**src/rtl/pix_pack_if.sv**
```systemverilog
// pix_pack_if: write-FIFO side of the pixel packer.
// Carries the 129-bit word, push strobe, full and segment tags.
interface pix_pack_if;
  logic         fifo_wr_en;
  logic [128:0] fifo_din;
  logic         fifo_full;
  logic [11:0]  cline;
  logic [1:0]   cpxl;

  modport master (
    output fifo_wr_en,
    output fifo_din,
    output cline,
    output cpxl,
    input  fifo_full
  );

  modport slave (
    input  fifo_wr_en,
    input  fifo_din,
    input  cline,
    input  cpxl,
    output fifo_full
  );
endinterface

```
**src/rtl/pix_pack.sv**
```systemverilog
// pix_pack: packs 16-bit active pixels into 128-bit words and
// pushes segment-tagged words into the DRAM write FIFO.
module pix_pack #(
  parameter int PWIDTH   = 16,
  parameter int H_ACTIVE = 1024,
  parameter int SEG_PIX  = 512,
  parameter int MAX_SEG  = 2
) (
  input  logic              pclk,
  input  logic              rst_n,
  input  logic              vsync,
  input  logic              de,
  input  logic [PWIDTH-1:0] pdata,
  pix_pack_if.master        fifo,
  output logic              overflow,
  output logic              frame_start
);
  localparam int LANES = 128 / PWIDTH;
  localparam logic [10:0] L_HACT = 11'(H_ACTIVE);
  localparam logic [10:0] L_SEG  = 11'(SEG_PIX);
  localparam logic [10:0] L_MAXS = 11'(MAX_SEG);
  localparam logic [10:0] L_LNS  = 11'(LANES);

  logic         r_vsync_d;
  logic         r_de_d;
  logic         r_seen0;
  logic         r_act;
  logic         r_fs;
  logic         r_ovf;
  logic [10:0]  r_pix_cnt;
  logic [11:0]  r_line_cnt;
  logic [127:0] r_pack;
  logic         r_pend;
  logic [128:0] r_din;
  logic [11:0]  r_pline;
  logic [1:0]   r_pseg;
  logic [11:0]  r_cline;
  logic [1:0]   r_cpxl;

  logic         w_fs;
  logic         w_de_rise;
  logic         w_de_fall;
  logic         w_start;
  logic         w_acc;
  logic [10:0]  w_idx;
  logic [2:0]   w_lane;
  logic [127:0] w_pack_nx;
  logic         w_fpush;
  logic         w_flush;
  logic [10:0]  w_base;
  logic [10:0]  w_seg;
  logic [10:0]  w_off;
  logic         w_mark;
  logic         w_commit;
  logic         w_push;
  logic         w_drop;
  logic         w_mpush;

  assign w_fs      = vsync & ~r_vsync_d;
  assign w_de_rise = de & ~r_de_d;
  assign w_de_fall = ~de & r_de_d;
  // A line only starts on a rise seen after de was low post-reset
  assign w_start   = w_de_rise & r_seen0;
  assign w_idx     = w_start ? 11'd0 : r_pix_cnt;
  assign w_lane    = w_idx[2:0];
  assign w_acc     = de & (w_start | r_act) & (w_idx < L_HACT);

  // Lane 0 of a word starts from a clean register so a flush zero-fills
  always_comb begin
    w_pack_nx = (w_lane == 3'd0) ? '0 : r_pack;
    w_pack_nx[w_lane*PWIDTH +: PWIDTH] = pdata;
  end

  assign w_fpush  = w_acc & (w_lane == 3'(LANES - 1));
  assign w_flush  = w_de_fall & (r_pix_cnt[2:0] != 3'd0);
  assign w_base   = w_fpush ? w_idx : r_pix_cnt;
  assign w_seg    = w_base / L_SEG;
  assign w_off    = w_base % L_SEG;
  assign w_mark   = w_off < L_LNS;
  assign w_commit = (w_fpush | w_flush) & (w_seg < L_MAXS);

  // Full is judged in the cycle the push is presented
  assign w_push  = r_pend & ~fifo.fifo_full;
  assign w_drop  = r_pend & fifo.fifo_full;
  assign w_mpush = w_push & r_din[128];

  assign fifo.fifo_wr_en = w_push;
  assign fifo.fifo_din   = r_din;
  assign fifo.cline      = w_mpush ? r_pline : r_cline;
  assign fifo.cpxl       = w_mpush ? r_pseg : r_cpxl;
  assign overflow        = r_ovf;
  assign frame_start     = r_fs;

  // Sync/de history, line-active tracking and frame pulse
  always_ff @(posedge pclk or negedge rst_n) begin
    if (!rst_n) begin
      r_vsync_d <= 1'b0;
      r_de_d    <= 1'b0;
      r_seen0   <= 1'b0;
      r_act     <= 1'b0;
      r_fs      <= 1'b0;
    end else begin
      r_vsync_d <= vsync;
      r_de_d    <= de;
      r_seen0   <= r_seen0 | ~de;
      r_fs      <= w_fs;
      if (!de)
        r_act <= 1'b0;
      else if (w_start)
        r_act <= 1'b1;
    end
  end

  // Pixel and line counters; frame start clears both
  always_ff @(posedge pclk or negedge rst_n) begin
    if (!rst_n) begin
      r_pix_cnt  <= '0;
      r_line_cnt <= '0;
    end else begin
      if (w_fs)
        r_pix_cnt <= '0;
      else if (w_acc)
        r_pix_cnt <= w_idx + 11'd1;
      if (w_fs)
        r_line_cnt <= '0;
      else if (w_de_fall)
        r_line_cnt <= r_line_cnt + 12'd1;
    end
  end

  // Pack register lane writes
  always_ff @(posedge pclk or negedge rst_n) begin
    if (!rst_n)
      r_pack <= '0;
    else if (w_acc)
      r_pack <= w_pack_nx;
  end

  // Stage the completed or flushed word with its tags
  always_ff @(posedge pclk or negedge rst_n) begin
    if (!rst_n) begin
      r_pend  <= 1'b0;
      r_din   <= '0;
      r_pline <= '0;
      r_pseg  <= '0;
    end else begin
      r_pend <= w_commit;
      if (w_commit) begin
        r_din   <= {w_mark, w_fpush ? w_pack_nx : r_pack};
        r_pline <= r_line_cnt;
        r_pseg  <= w_seg[1:0];
      end
    end
  end

  // Hold segment tags after a marker push; sticky overflow
  always_ff @(posedge pclk or negedge rst_n) begin
    if (!rst_n) begin
      r_cline <= '0;
      r_cpxl  <= '0;
      r_ovf   <= 1'b0;
    end else begin
      if (w_mpush) begin
        r_cline <= r_pline;
        r_cpxl  <= r_pseg;
      end
      if (w_fs)
        r_ovf <= 1'b0;
      else if (w_drop)
        r_ovf <= 1'b1;
    end
  end
endmodule
```
**src/flat_wrapper.sv**
```systemverilog
// flat-port wrapper written by rule: the top's interface ports become plain ports
module pix_pack_flat 
#(
  parameter int PWIDTH   = 16,
  parameter int H_ACTIVE = 1024,
  parameter int SEG_PIX  = 512,
  parameter int MAX_SEG  = 2
)
  (pclk, rst_n, vsync, de, pdata, overflow, frame_start, fifo_fifo_wr_en, fifo_fifo_din, fifo_cline, fifo_cpxl, fifo_fifo_full);
  pix_pack_if fifo_i ();
  input  logic pclk;
  input  logic rst_n;
  input  logic vsync;
  input  logic de;
  input  logic [PWIDTH-1:0] pdata;
  output logic overflow;
  output logic frame_start;
  output wire logic [$bits(fifo_i.fifo_wr_en)-1:0] fifo_fifo_wr_en;
  output wire logic [$bits(fifo_i.fifo_din)-1:0] fifo_fifo_din;
  output wire logic [$bits(fifo_i.cline)-1:0] fifo_cline;
  output wire logic [$bits(fifo_i.cpxl)-1:0] fifo_cpxl;
  input wire logic [$bits(fifo_i.fifo_full)-1:0] fifo_fifo_full;
  assign fifo_fifo_wr_en = fifo_i.fifo_wr_en;
  assign fifo_fifo_din = fifo_i.fifo_din;
  assign fifo_cline = fifo_i.cline;
  assign fifo_cpxl = fifo_i.cpxl;
  assign fifo_i.fifo_full = fifo_fifo_full;
  pix_pack #(.PWIDTH(PWIDTH), .H_ACTIVE(H_ACTIVE), .SEG_PIX(SEG_PIX), .MAX_SEG(MAX_SEG)) u_core (.pclk(pclk), .rst_n(rst_n), .vsync(vsync), .de(de), .pdata(pdata), .fifo(fifo_i), .overflow(overflow), .frame_start(frame_start));
endmodule
```
**config.mk**
```make
export PLATFORM = asap7
export DESIGN_NAME = pix_pack_flat
export DESIGN_NICKNAME = d
export VERILOG_FILES = /design/src/rtl/pix_pack_if.sv /design/src/rtl/pix_pack.sv /design/src/flat_wrapper.sv
export SDC_FILE = /design/constraint.sdc
export NUM_CORES = 1
export LEC_CHECK = 0
export BUFFER_PORTS_ARGS = -buffer_cell BUFx2_ASAP7_75t_R
export CAP_MARGIN = 10
export CORE_MARGIN = 2
export CORE_UTILIZATION = 30
export CORNER = BC
export CTS_CLUSTER_SIZE = 10
export DETAILED_ROUTE_END_ITERATION = 8
export GPL_TIMING_DRIVEN = 0
export PLACE_DENSITY_LB_ADDON = 0.12
export RECOVER_POWER = 25
export SYNTH_ARGS = -nofsm -noshare
export SYNTH_HDL_FRONTEND = slang
export SYNTH_SLANG_ARGS = --single-unit
```
**constraint.sdc**
```tcl
# times in ps, capacitances in fF
create_clock -name pclk -period 240 [get_ports pclk]
set_input_delay 0 -clock pclk [delete_from_list [all_inputs] [get_ports pclk]]
set_output_delay 0 -clock pclk [all_outputs]
set_load 10 [all_outputs]
```
; Yosys cells after proc, flatten, opt, wreduce, memory -nomap -nowiden
; Cells that the tools add are included.
; Widths: inputs -> output; s select.
[totals]
regBits = 315
latch_bits = 0
ramBits = 0
rom_bits = 0
input_bits = 21
output_inout_bits = 146
word_cells = 64
mem_count = 0
[op_classes]
addsub = 3
multipliers = 0
div_mod_pow = 0
order_cmp = 3
n_eq_ne = 2
shifts = 2
mux = 15
bitwise = 19
reduce_logical = 5
[op_table]
columns = cell, count
row1 = $mux 128, 2
row2 = $bwmux 128, 1
row3 = $shift 16x34->128 const A, 1
row4 = $shiftx 16x34->128, 1
row5 = $mux 11, 4
row6 = $mux 12, 3
row7 = $neg 7->34, 1
row8 = $add 12x1->12 const B, 1
row9 = $and 1x1->1, 12
row10 = $add 11x1->11 const B, 1
row11 = $lt 11x11->1 const B, 1
row12 = $lt 9x4->1 const B, 1
row13 = $reduce_bool 2->1, 3
row14 = $mux 1, 4
row15 = $not 1->1, 4
row16 = $eq 3x3->1 const B, 1
row17 = $logic_not 3->1, 1
row18 = $or 1x1->1, 3
row19 = $reduce_bool 3->1, 1
row20 = $lt 2x2->1 const B, 1
row21 = $mux 2, 1
row22 = $ne 2x1->1 const B, 1

; Longest topological paths before layout
; Gate-level depths: netlist of the first run.
[depth]
depth_word = 10
ltp_mapped = 8
ltp_nobuf = 6

; Worst setup path before layout of the first run
; No wires, ideal clock.
[synth_path]
kind = reg-to-reg
start = reg u_core.r_de_d
end = reg u_core.r_line_cnt[11]
setup_ps = 14.6
arrival_time_ps = 208.8
required_ps = 225.4
path_slack_ps = 16.6
stages_incl_launch_ff = 6
path_buffers = 0
period_less_slack_ps = 223.4
cell_sequence = DFFASRHQNx1 OR4x1 OR5x1 OR3x1 XOR2x2 AND2x2
[synth_via]
elab_chain_cells = 2
[synth_lines]
columns = element, line
row1 = "start, declared", pix_pack.sv:25  ; logic r_de_d;
row2 = "start signal, assigned", pix_pack.sv:98  ; r_de_d <= 1'b0;
row3 = "start signal, assigned", pix_pack.sv:104  ; r_de_d <= de;
row4 = $and 1x1->1, pix_pack.sv:61  ; assign w_de_fall = ~de & r_de_d;
row5 = $reduce_bool 2->1 (no line), --
row6 = "end signal, assigned", pix_pack.sv:127  ; r_line_cnt <= r_line_cnt + 12'd1;
row7 = "end, declared", pix_pack.sv:31  ; logic [11:0] r_line_cnt;
; Every way passes these cells.
; A chain may end at the register's enable or synchronous reset.

; Final worst setup path of the first run
[layout_path]
start = reg u_core.r_de_d
end = reg u_core.r_pack[105]
[layout_via]
elab_chain_cells = 7
word_cells_on_any_way = 14
cone_classes = add/sub (1) / order compare (1) / shift (2) / mux (3) / bitwise (6) / reduce/logical (1)
[layout_lines]
columns = element, line
row1 = $not 1->1 (*), pix_pack.sv:60  ; assign w_de_rise = de & ~r_de_d;
row2 = $and 1x1->1 (*), pix_pack.sv:60
row3 = $and 1x1->1 (*), pix_pack.sv:63  ; assign w_start = w_de_rise & r_seen0;
row4 = $mux 11, pix_pack.sv:64  ; assign w_idx = w_start ? 11'd0 : r_pix_cnt;
row5 = $neg 7->34 or $logic_not 3->1 (tied branches), "pix_pack.sv:71, pix_pack.sv:70"
row6 = $shiftx 16x34->128 (tied with other cells), pix_pack.sv:71  ; w_pack_nx[w_lane*PWIDTH +: PWIDTH] = pdata;
row7 = $bwmux 128, pix_pack.sv:71
row8 = "end signal, assigned", pix_pack.sv:136  ; r_pack <= w_pack_nx;
row9 = "end, declared", pix_pack.sv:32  ; logic [127:0] r_pack;
; Mark *: on every way between the ends. The rest lies on a longest branch, timed or not.

==> qor.tcl, run 1 <==
set qor(tritoncts.num_buffers) 37
set qor(register_area_um2) 119
set qor(root_buffer) {BUFx8_ASAP7_75t_R}
set qor(ant_nets) 0
set qor(p_sw_mw) 3.77
set qor(switching_fraction_of_total_power_pct) 42.3
set qor(drt_iter0_drcs) 389
set qor(setup-violations-final) 0
set qor(multi_input_comb_area_um2) 60.9
set qor(average_via_count_per_standard_cell) 6.62
set qor(setup_repair_after_global_routing_missed_its_margin) {yes}
set qor(die_h_um) 29.6
set qor(max_freq_mhz) 4250
set qor(finalWorstPathRequiredPeriod_ps) 235
set qor(clk_buf_depth) 3
set qor(rows) 94
set qor(post_synth_num_cell_types) 34
set qor(area_growth_pct) 27.2
set qor(dominantRegCellSynth) {DFFASRHQNx1_ASAP7_75t_R}
set qor(ir_worst_vdd_uv) 9080
set qor(clk_transition_reported_paths_ps) 9
set qor(grt_start_max_net_pins) 115
set qor(critical_path.top_delay_family) {compound AO/OA/AOI/OAI gates}
set qor(final-hold-violation-count) 0
set qor(drc) 0
set qor(hold_path.class) {in2reg}
set qor(layout_setup_ws_ps) 4.80
set qor(ys_seq_elements) 315
set qor(maxSlewHeadroom_pct) -32.4
set qor(period_share_pct) 98.0
set qor(pwr-share-comb_pct) 43.1
set qor(die_width_um) 29.6
set qor(slowest_stage) {DFFASRHQNx1_ASAP7_75t_R}
set qor(syn_inst) 1240
set qor(postSynthAreaPerCell_um2) 0.159
set qor(global_route_wire_length_before_repair_um) 7750
set qor(m3_length_um) 2500
set qor(cts.sink_count) 315
set qor(floorplan.initialDensity_pct) 30.4
set qor(tritoncts_clock_tree) {done}
set qor(io_pins) 167
set qor(grt.overflow.total) 0
set qor(worstPathCellList) {AO22x2 -> OA211x2 -> BUFx3 -> AOI21x1 -> BUFx3 -> AO32x1}
set qor(die_area_um2) 879
set qor(cts_max_level) 2
set qor(worstPathArrival_ps) 286
set qor(actual_slew_at_the_worst_max_slew_pin_ps) 424
set qor(clock-skew-final_ps) 7.53
set qor(dpl_worst_slack_ps) -0.775
set qor(gp_congestion) 0.539
set qor(crit_path_frequent_cell) {BUFx3_ASAP7_75t_R}
set qor(share_clk_of_total_power_pct) 24.5
set qor(first_global_vias) 12200
set qor(outcome) {complete, but fails checks}
set qor(cell_internal_pwr_mw) 5.14
set qor(clkLatencyLatePin_ps) 69
set qor(layout-drive-gt1-share_pct) 29.9
set qor(postLayoutCoreUtil_pct) 38.7
set qor(mappedNetlistArea_um2) 197
set qor(nNetsFinal) 1879
set qor(slew_viol_final) 98
set qor(area_of_the_placeable_core_um2) 648
set qor(seqPwrFrac_pct) 32.4
set qor(cap_viol_max_count) 2
set qor(final_area_um2) 251
set qor(routed_wire_length_per_instance_um) 2.51
set qor(critical-path-max-stage-delay_ps) 54
set qor(insertedDiodeCount) 0
set qor(dp_hpwl_um) 3580
set qor(detailed_place.area_um2) 231
set qor(path_max_fanout) 10
set qor(failed_checks) {max-capacitance violations, max-slew violations}
set qor(critical_path_buf_inv_count) 2
set qor(m4RoutedLength_um) 370
set qor(leakage_nw) 112
set qor(number_of_iterations_in_the_first_detailed_routing_pass) 4
set qor(criticalPathCategory) {reg2reg}
set qor(finalWirelength_um) 5260
set qor(hold-worst-slack_ps) 3.45
set qor(setup.worst_path.end_class) {register}
set qor(drt-m2-wl_um) 2220
set qor(route.vias.total) 13900
set qor(sequential_fraction_of_the_synthesis_area_pct) 60.5
set qor(power_density_over_cell_area_nw_per_um2) 35500
set qor(synthesis.yosys.warnings) 1
set qor(grt_usage_pct) 7.03
set qor(filler_cell_count) 3298
set qor(timing.critical_path.required_ps) 291
set qor(worstSetupStartpointType) {register}
set qor(async_reset_ff_share_pct) 100
set qor(portBuffers) 166
layout by cell type (no fill, tap or decap), types with 6 or more instances in the layout:
| cell type | n |
|---|---|
| AO22x1_ASAP7_75t_R | 51 |
| AO21x1_ASAP7_75t_R | 33 |
| AND3x1_ASAP7_75t_R | 23 |
| BUFx2_ASAP7_75t_R | 287 |
| TIEHIx1_ASAP7_75t_R | 315 |
| BUFx4f_ASAP7_75t_R | 6 |
| AOI21x1_ASAP7_75t_R | 40 |
| BUFx6f_ASAP7_75t_R | 10 |
| AND4x1_ASAP7_75t_R | 6 |
| AO32x1_ASAP7_75t_R | 68 |
| OA21x2_ASAP7_75t_R | 117 |
| BUFx8_ASAP7_75t_R | 6 |
| NAND2x1_ASAP7_75t_R | 131 |
| BUFx3_ASAP7_75t_R | 27 |
| AND2x2_ASAP7_75t_R | 42 |
| NOR2x1_ASAP7_75t_R | 24 |
| INVx1_ASAP7_75t_R | 264 |
| OR3x1_ASAP7_75t_R | 10 |
| DFFASRHQNx1_ASAP7_75t_R | 315 |
| BUFx16f_ASAP7_75t_R | 33 |
| AOI22x1_ASAP7_75t_R | 6 |
cells by family (layout without fill, tap and decap cells):
family	count (synthesis)	in the layout	synth area share (%)
AO/OA/AOI/OAI	332	332	19.0
AND/OR/NAND/NOR	257	257	11.6
flip-flops	315	315	60.5
buffers and inverters	333	638	8.68
XOR/XNOR	2	2	0.163
other	1	315	0.0222
cell usage after synthesis, drive strengths merged, types with 7 or more instances:
cell | n | share of area (%)
AND2 | 42 | 1.9
AND3 | 23 | 1.0
AND4 | 7 | 0.37
AO21 | 33 | 1.5
AO22 | 52 | 3.5
AO32 | 68 | 4.0
AOI21 | 40 | 2.4
BUF | 68 | 2.8
DFFASRHQN | 315 | 61
INV | 265 | 5.9
NAND2 | 131 | 5.8
NOR2 | 28 | 1.2
OA21 | 117 | 6.1
OR3 | 12 | 0.55
OR4 | 8 | 0.43
through the flow:
stage                     instances  total power [mW]  TNS (ps)
after floorplan                1554              5.86         0
after global placement         1956              6.74    -54124
after detailed placement       1959              6.73     -2.54
after CTS                      2092              8.98         0
after global routing           2095              9.21     -2.03
final                          2095              8.91         0
flip-flops by register name (all words and copies together), names as in the netlist, 2 cells and up:
name / count
u_core.r_pseg: 2
u_core.fifo.fifo_din: 129
u_core.r_pline: 12
u_core.r_cpxl: 2
u_core.r_pix_cnt: 11
u_core.r_cline: 12
u_core.r_pack: 128
u_core.r_line_cnt: 12
path summary, 6_finish.rpt:
| path | from | endpoint | slack (ps) | cells past startpoint |
|---|---|---|---|---|
| worst max register to register | u_core.r_de_d | u_core.r_pack[105] | 5 | 6 |
| min in group asynchronous | rst_n | u_core.fifo.fifo_din[29] | 5 | 6 |
| worst min-delay path | pdata[15] | u_core.r_pack[79] | 3 | 5 |
| max in group asynchronous | rst_n | u_core.r_cline[4] | 19 | 7 |
| worst max-delay path | u_core.r_de_d | u_core.r_pack[105] | 5 | 6 |
| worst min register to register | u_core.fifo.fifo_din[119] | u_core.fifo.fifo_din[119] | 39 | 1 |
cell type report:
| type | instances | share of cell area, % |
|---|---|---|
| Sequential cell | 315 | 47.6 |
| Clock inverter | 2 | 0.186 |
| Tap cell | 236 | 2.74 |
| Inverter | 265 | 4.63 |
| Clock buffer | 38 | 4.57 |
| Buffer | 68 | 2.52 |
| Timing Repair Buffer | 265 | 7.97 |
| Tie cell | 315 | 5.49 |
| Multi-Input combinational cell | 591 | 24.3 |
worst register-to-register path, delay by kind of cell, from the launching register on:
| family | cells | stage delay (ps) |
|---|---|---|
| buffers and inverters | 2 | 51 |
| DFF | 1 | 54 |
| AOI/OAI and AO/OA | 4 | 114 |
repair_timing:
| action | in CTS | in global routing |
|---|---|---|
| endpoints found under the setup margin | 118 | 153 |
| resized for setup | 18 | 28 |
| hold buffers | 91 | 0 |
| endpoints found under the hold margin | 502 | 0 |
| setup buffers | 2 | 2 |
| pin swaps | 0 | 1 |
power groups by stage:
stage	registers [mW]	clock network, mW	logic [mW]
2_1_floorplan	2.85	0	3.00
3_3_place_gp	2.94	0	3.80
3_5_place_dp	2.92	0	3.81
4_1_cts	2.89	2.21	3.88
5_1_grt	2.93	2.28	4.00
6_report	2.89	2.18	3.85
routing by layer:
layer / track usage (%) / up-vias / share of wire, %
M1: - / 4916 / -
M2: 17.2 / 8106 / 42
M3: 13.8 / 674 / 48
M4: 1.79 / 169 / 7.0
M5: 1.63 / 0 / 3.3
M6: 0 / 0 / 0
M7: 0 / - / 0
No activity file was read; power rests on OpenSTA's default activity.
==> run 2: changes to the inputs <==
Settings changed: HOLD_SLACK_MARGIN set to 8.0.
==> run 2 against run 1 <==
  * The run still ends with max-capacitance violations, max-slew violations unresolved
  * Via count fell by 0.28%
  * Flip-flop and latch count did not move
  * Clock power barely moved
  * Critical endpoint unchanged
  * Largest cell class unchanged
==> qor.tcl, run 2 (synthesized netlist as in run 1, its figures left out) <==
set qor(outcome) {complete, but fails checks}
set qor(failed_checks) {max-capacitance violations, max-slew violations}
set qor(average_via_count_per_standard_cell) 6.57
set qor(tritoncts_clock_tree) {done}
set qor(critical_path.reg2reg.startpoint) {u_core.r_de_d}
set qor(share_clk_of_total_power_pct) 24.4
set qor(portBuffers) 166
set qor(area_of_the_placeable_core_um2) 648
set qor(die_width_um) 29.6
set qor(detailed_place.area_um2) 231
set qor(seqPwrFrac_pct) 32.4
set qor(holdCritStartpoint) {de}
set qor(period_share_pct) 98.4
set qor(floorplan.initialDensity_pct) 30.4
set qor(worstSetupStartpointType) {register}
set qor(totalPowerFinal_mw) 8.92
set qor(critical-path-max-stage-delay_ps) 54
set qor(cts_max_level) 2
set qor(dp_hpwl_um) 3580
set qor(grt_usage_pct) 7.01
set qor(nNetsFinal) 1887
set qor(rows) 94
set qor(hold-worst-slack_ps) 11.5
set qor(die_area_um2) 879
set qor(worstPathCellList) {AO22x2 -> OA211x2 -> BUFx3 -> AOI21x1 -> BUFx3 -> AO32x1}
set qor(hold_path.class) {in2reg}
set qor(criticalPathCategory) {reg2reg}
set qor(die_h_um) 29.6
set qor(insertedDiodeCount) 0
set qor(pwr-share-comb_pct) 43.2
set qor(worst_r2r_path_depth) 6
set qor(clock-skew-final_ps) 7.45
set qor(regToRegSetupSlack_ps) 4
set qor(ant_nets) 0
set qor(critical_path.top_delay_family) {compound AO/OA/AOI/OAI gates}
set qor(setup.worst_path.end_class) {register}
set qor(timing.critical_path.required_ps) 291
set qor(max_freq_mhz) 4240
set qor(finalWirelength_um) 5250
set qor(worstPathArrival_ps) 288
set qor(r2r-end) {u_core.r_pack[105]}
set qor(setup-violations-final) 0
set qor(path_max_fanout) 10
set qor(gp_congestion) 0.539
set qor(grt.overflow.total) 0
set qor(hold_path_end) {u_core.r_de_d}
set qor(first_global_vias) 12200
set qor(root_buffer) {BUFx8_ASAP7_75t_R}
set qor(tritoncts.num_buffers) 37
set qor(ir_worst_vdd_uv) 9080
set qor(finalWorstPathRequiredPeriod_ps) 236
set qor(setup_repair_after_global_routing_missed_its_margin) {yes}
set qor(clk_transition_reported_paths_ps) 9
set qor(slowest_stage) {DFFASRHQNx1_ASAP7_75t_R}
set qor(postLayoutCoreUtil_pct) 38.8
set qor(critical_path_buf_inv_count) 2
set qor(p_sw_mw) 3.77
set qor(final-hold-violation-count) 0
set qor(layout-drive-gt1-share_pct) 30.2
set qor(switching_fraction_of_total_power_pct) 42.3
set qor(cap_viol_max_count) 2
set qor(clk_buf_depth) 3
set qor(number_of_flip_flops_in_the_largest_register) 129
set qor(dpl_worst_slack_ps) -0.775
set qor(final_cell_mix) {315 x DFFASRHQNx1_ASAP7_75t_R, 315 x TIEHIx1_ASAP7_75t_R, 294 x BUFx2_ASAP7_75t_R, 264 x INVx1_ASAP7_75t_R, 131 x NAND2x1_ASAP7_75t_R}
set qor(layout_setup_ws_ps) 3.93
set qor(cts.sink_count) 315
set qor(grt_start_max_net_pins) 115
set qor(routed_wire_length_per_instance_um) 2.50
set qor(slew_viol_final) 53
set qor(cell_internal_pwr_mw) 5.14
set qor(drt_iter0_drcs) 368
set qor(crit_path_frequent_cell) {BUFx3_ASAP7_75t_R}
set qor(clkLatencyLatePin_ps) 69
set qor(final_area_um2) 251
set qor(area_growth_pct) 27.5
set qor(leakage_nw) 112
set qor(maxSlewHeadroom_pct) -12.0
set qor(drc) 0
set qor(power_density_over_cell_area_nw_per_um2) 35500
set qor(actual_slew_at_the_worst_max_slew_pin_ps) 358
set qor(number_of_iterations_in_the_first_detailed_routing_pass) 4
set qor(route.vias.total) 13800
set qor(io_pins) 167
set qor(whs_path_depth) 7
set qor(global_route_wire_length_before_repair_um) 7740
-- run 2: cell types whose count changed in the layout (fill, tap and decap cells not counted), sizes merged --
cell and change:
BUF +8
-- run 2: worst reg2reg max path: stages, from the launching register on --
cell,delay (ps)
DFFASRHQNx1_ASAP7_75t_R,54
AO22x2_ASAP7_75t_R,33
OA211x2_ASAP7_75t_R,28
BUFx3_ASAP7_75t_R,26
AOI21x1_ASAP7_75t_R,31
BUFx3_ASAP7_75t_R,25
AO32x1_ASAP7_75t_R,23
-- run 2: worst max path at each step --
stage	slack, ps	from	depth (start not counted)	endpoint
floorplan	17	u_core.r_de_d	5	u_core.r_line_cnt[11]
global placement	-215	rst_n	1	u_core.r_cline[10]
detailed placement	-0.8	u_core.r_pix_cnt[2]	8	u_core.fifo.fifo_din[45]
CTS	0.1	u_core.r_pix_cnt[2]	8	u_core.fifo.fifo_din[41]
global route	-0.5	u_core.r_seen0	7	u_core.r_pack[42]
finish	4	u_core.r_de_d	6	u_core.r_pack[105]
-- run 2: layer usage --
metal | GRT usage [%] | wire length [um] | vias to the layer above
M7 | 0 | 0 | -
M6 | 0 | 0 | 0
M5 | 1.59 | 167 | 0
M4 | 1.80 | 360 | 162
M3 | 13.9 | 2510 | 650
M2 | 17.1 | 2210 | 8082
M1 | - | - | 4932
-- run 2: timing repair --
action | 4_1_cts | 5_1_grt
cloned | 0 | 0
setup buffers | 2 | 2
gates resized for setup | 18 | 28
pin swaps | 0 | 1
hold endpoints to repair | 502 | 0
endpoints found under the setup margin | 118 | 153
hold buffers | 99 | 0
-- run 2: cell type report --
| cell class | instances | area (um^2) |
|---|---|---|
| plain buffers | 68 | 6.31 |
| well taps | 236 | 6.88 |
| clock inverters | 2 | 0.467 |
| tie cells | 315 | 13.8 |
| inverters | 265 | 11.6 |
| flip-flops and latches | 315 | 119 |
| fillers | 3304 | 397 |
| multi-input cells | 591 | 60.9 |
| repair buffers | 273 | 20.6 |
| clock buffers | 38 | 11.5 |
-- run 2: power groups by stage --
stage | sequential (mW) | clock (mW) | combinational, mW
2_1_floorplan | 2.85 | 0 | 3.00
3_3_place_gp | 2.94 | 0 | 3.80
3_5_place_dp | 2.92 | 0 | 3.81
4_1_cts | 2.89 | 2.21 | 3.88
5_1_grt | 2.93 | 2.28 | 4.01
6_report | 2.89 | 2.18 | 3.85
-- run 2: per-stage QoR --
step	instances	TNS (ps)
final	2103	0
after global placement	1956	-54124
after global routing	2103	-2.03
after detailed placement	1959	-2.54
after CTS	2100	0
after floorplan	1554	0
==> run 3: changes to the inputs <==
Settings changed: GPL_ROUTABILITY_DRIVEN set to 0.
Clock period 240 ps to 190 ps, I/O delays scaled along.
==> run 3 against run 2 <==
  * The flow finishes with violations (negative setup slack)
  * Register-to-register slack got worse by 47 ps
  * Count of clock-buffer cells in the layout fell by 1
  * Global-route usage up 0.18 points
  * Total power up 36%
  * Routed wire length is 3.6% higher
  * Cell count is 4.5% higher
  * Sequential share of layout area decreased by 4.5 points
  * Clock skew increased by 0.39 ps
  * Setup slack worse by 47 ps
  * Via count is 3.1% higher
  * Flip-flop and latch count unchanged
==> qor.tcl, run 3 (synthesized netlist as in run 1, its figures left out) <==
set qor(outcome) {complete, but fails checks}
set qor(failed_checks) {negative setup slack}
set qor(ant_nets) 0
set qor(root_buffer) {BUFx8_ASAP7_75t_R}
set qor(first_global_vias) 12800
set qor(average_via_count_per_standard_cell) 6.48
set qor(tritoncts_clock_tree) {done}
set qor(place.detailed.instances) 1959
set qor(max_freq_mhz) 4290
set qor(setup.worst_path.end_class) {register}
set qor(path_max_fanout) 10
set qor(layout-drive-gt1-share_pct) 42.2
set qor(p_sw_mw) 5.12
set qor(die_area_um2) 879
set qor(clk_transition_reported_paths_ps) 9
set qor(final_area_um2) 278
set qor(period_share_pct) 123
set qor(setup_repair_after_global_routing_missed_its_margin) {yes}
set qor(route.vias.total) 14200
set qor(final-hold-violation-count) 0
set qor(die_h_um) 29.6
set qor(power_density_over_cell_area_nw_per_um2) 43600
set qor(clock-skew-final_ps) 7.84
set qor(timing.critical_path.required_ps) 241
set qor(grt_usage_pct) 7.19
set qor(detailed_place.area_um2) 240
set qor(floorplan.initialDensity_pct) 30.4
set qor(final_cell_mix) {315 x DFFASRHQNx1_ASAP7_75t_R, 315 x TIEHIx1_ASAP7_75t_R, 270 x BUFx2_ASAP7_75t_R, 259 x INVx1_ASAP7_75t_R, 117 x OA21x2_ASAP7_75t_R}
set qor(cell_internal_pwr_mw) 6.99
set qor(insertedDiodeCount) 0
set qor(postLayoutCoreUtil_pct) 42.8
set qor(ir_worst_vdd_uv) 12400
set qor(io_pins) 167
set qor(slew_viol_final) 0
set qor(hold-worst-slack_ps) 12.7
set qor(clkLatencyLatePin_ps) 71
set qor(finalWirelength_um) 5440
set qor(pwr-share-comb_pct) 45.7
set qor(drt_iter0_drcs) 300
set qor(grt.overflow.total) 0
set qor(area_of_the_placeable_core_um2) 648
set qor(layout_setup_ws_ps) -43.2
set qor(nNetsFinal) 1981
set qor(regToRegSetupSlack_ps) -43
set qor(routed_wire_length_per_instance_um) 2.47
set qor(actual_slew_at_the_worst_max_slew_pin_ps) 262
set qor(worstPathArrival_ps) 285
set qor(leakage_nw) 147
set qor(share_clk_of_total_power_pct) 22.7
set qor(criticalPathCategory) {reg2reg}
set qor(number_of_flip_flops_in_the_largest_register) 129
set qor(setup-violations-final) 357
set qor(grt_start_max_net_pins) 92
set qor(portBuffers) 166
set qor(worstSetupStartpointType) {register}
set qor(m4RoutedLength_um) 393
set qor(hold_path.class) {in2reg}
set qor(cap_viol_max_count) 0
set qor(drc) 0
set qor(cts.sink_count) 315
set qor(drt-m2-wl_um) 2140
set qor(layoutNonFillerInstCount) 2198
set qor(number_of_iterations_in_the_first_detailed_routing_pass) 4
set qor(area_growth_pct) 40.7
set qor(die_width_um) 29.6
set qor(finalWorstPathRequiredPeriod_ps) 233
set qor(dpl_worst_slack_ps) -57.0
set qor(tritoncts.num_buffers) 37
set qor(seqPwrFrac_pct) 31.5
set qor(clk_buf_depth) 3
set qor(m3_length_um) 2710
set qor(rows) 94
set qor(switching_fraction_of_total_power_pct) 42.3
set qor(dp_hpwl_um) 3640
set qor(global_route_wire_length_before_repair_um) 7940
set qor(cts_max_level) 2
set qor(maxSlewHeadroom_pct) 18.1
[run 3: critical path, cell delays in order (launching register included)]
cell and delay, ps:
DFFASRHQNx1_ASAP7_75t_R 47, AND3x1_ASAP7_75t_R 18, OR4x1_ASAP7_75t_R 28, OA31x2_ASAP7_75t_R 36, BUFx4f_ASAP7_75t_R 28, BUFx12f_ASAP7_75t_R 21, NAND2x2_ASAP7_75t_R 9, OA21x2_ASAP7_75t_R 16
[run 3: per-stage QoR]
stage                     power (mW)  TNS, ps
final                           12.1    -8976
after global routing            12.5   -11684
after CTS                       12.0    -8171
after detailed placement        8.90   -10026
after global placement          8.91   -79126
after floorplan                 7.79    -4099
[run 3: routing by layer]
| metal | up-vias | global-route usage, % | part of all wire, % |
|---|---|---|---|
| M1 | 5121 | - | - |
| M2 | 8250 | 16.6 | 39 |
| M3 | 688 | 14.8 | 50 |
| M4 | 190 | 1.88 | 7.2 |
| M5 | 0 | 1.71 | 3.5 |
| M6 | 0 | 0 | 0 |
| M7 | - | 0 | 0 |
[run 3: path summary, 6_finish.rpt]
path,start,to,cells past startpoint
max,u_core.r_pix_cnt[0],u_core.fifo.fifo_din[82],7
min,pdata[1],u_core.r_pack[17],6
max reg2reg,u_core.r_pix_cnt[0],u_core.fifo.fifo_din[82],7
min reg2reg,u_core.fifo.fifo_din[120],u_core.fifo.fifo_din[120],1
max in group asynchronous,rst_n,u_core.r_pline[6],9
min in group asynchronous,rst_n,u_core.fifo.fifo_din[40],7
[run 3: area by class of cell]
class / count / area [um^2]
flip-flops and latches: 315 / 119
clock inverters: 4 / 0.991
plain buffers: 64 / 10.3
repair buffers: 371 / 33.2
well taps: 236 / 6.88
multi-input cells: 591 / 70.1
inverters: 265 / 11.7
fillers: 3343 / 371
tie cells: 315 / 13.8
clock buffers: 37 / 11.1
[run 3: repair_timing]
item / 4_1_cts / 5_1_grt
gates cloned: 8 / 10
endpoints found under the hold margin: 411 / 0
pin swaps: 14 / 96
setup buffers: 37 / 44
setup endpoints to repair: 292 / 303
hold buffers: 104 / 0
[run 3: power by group through the flow]
stage | combinational, mW | clock, mW | sequential (mW)
floorplan | 4.05 | 0 | 3.74
global placement | 5.06 | 0 | 3.85
detailed placement | 5.08 | 0 | 3.82
CTS | 5.41 | 2.79 | 3.80
global route | 5.75 | 2.87 | 3.86
finish | 5.54 | 2.76 | 3.82
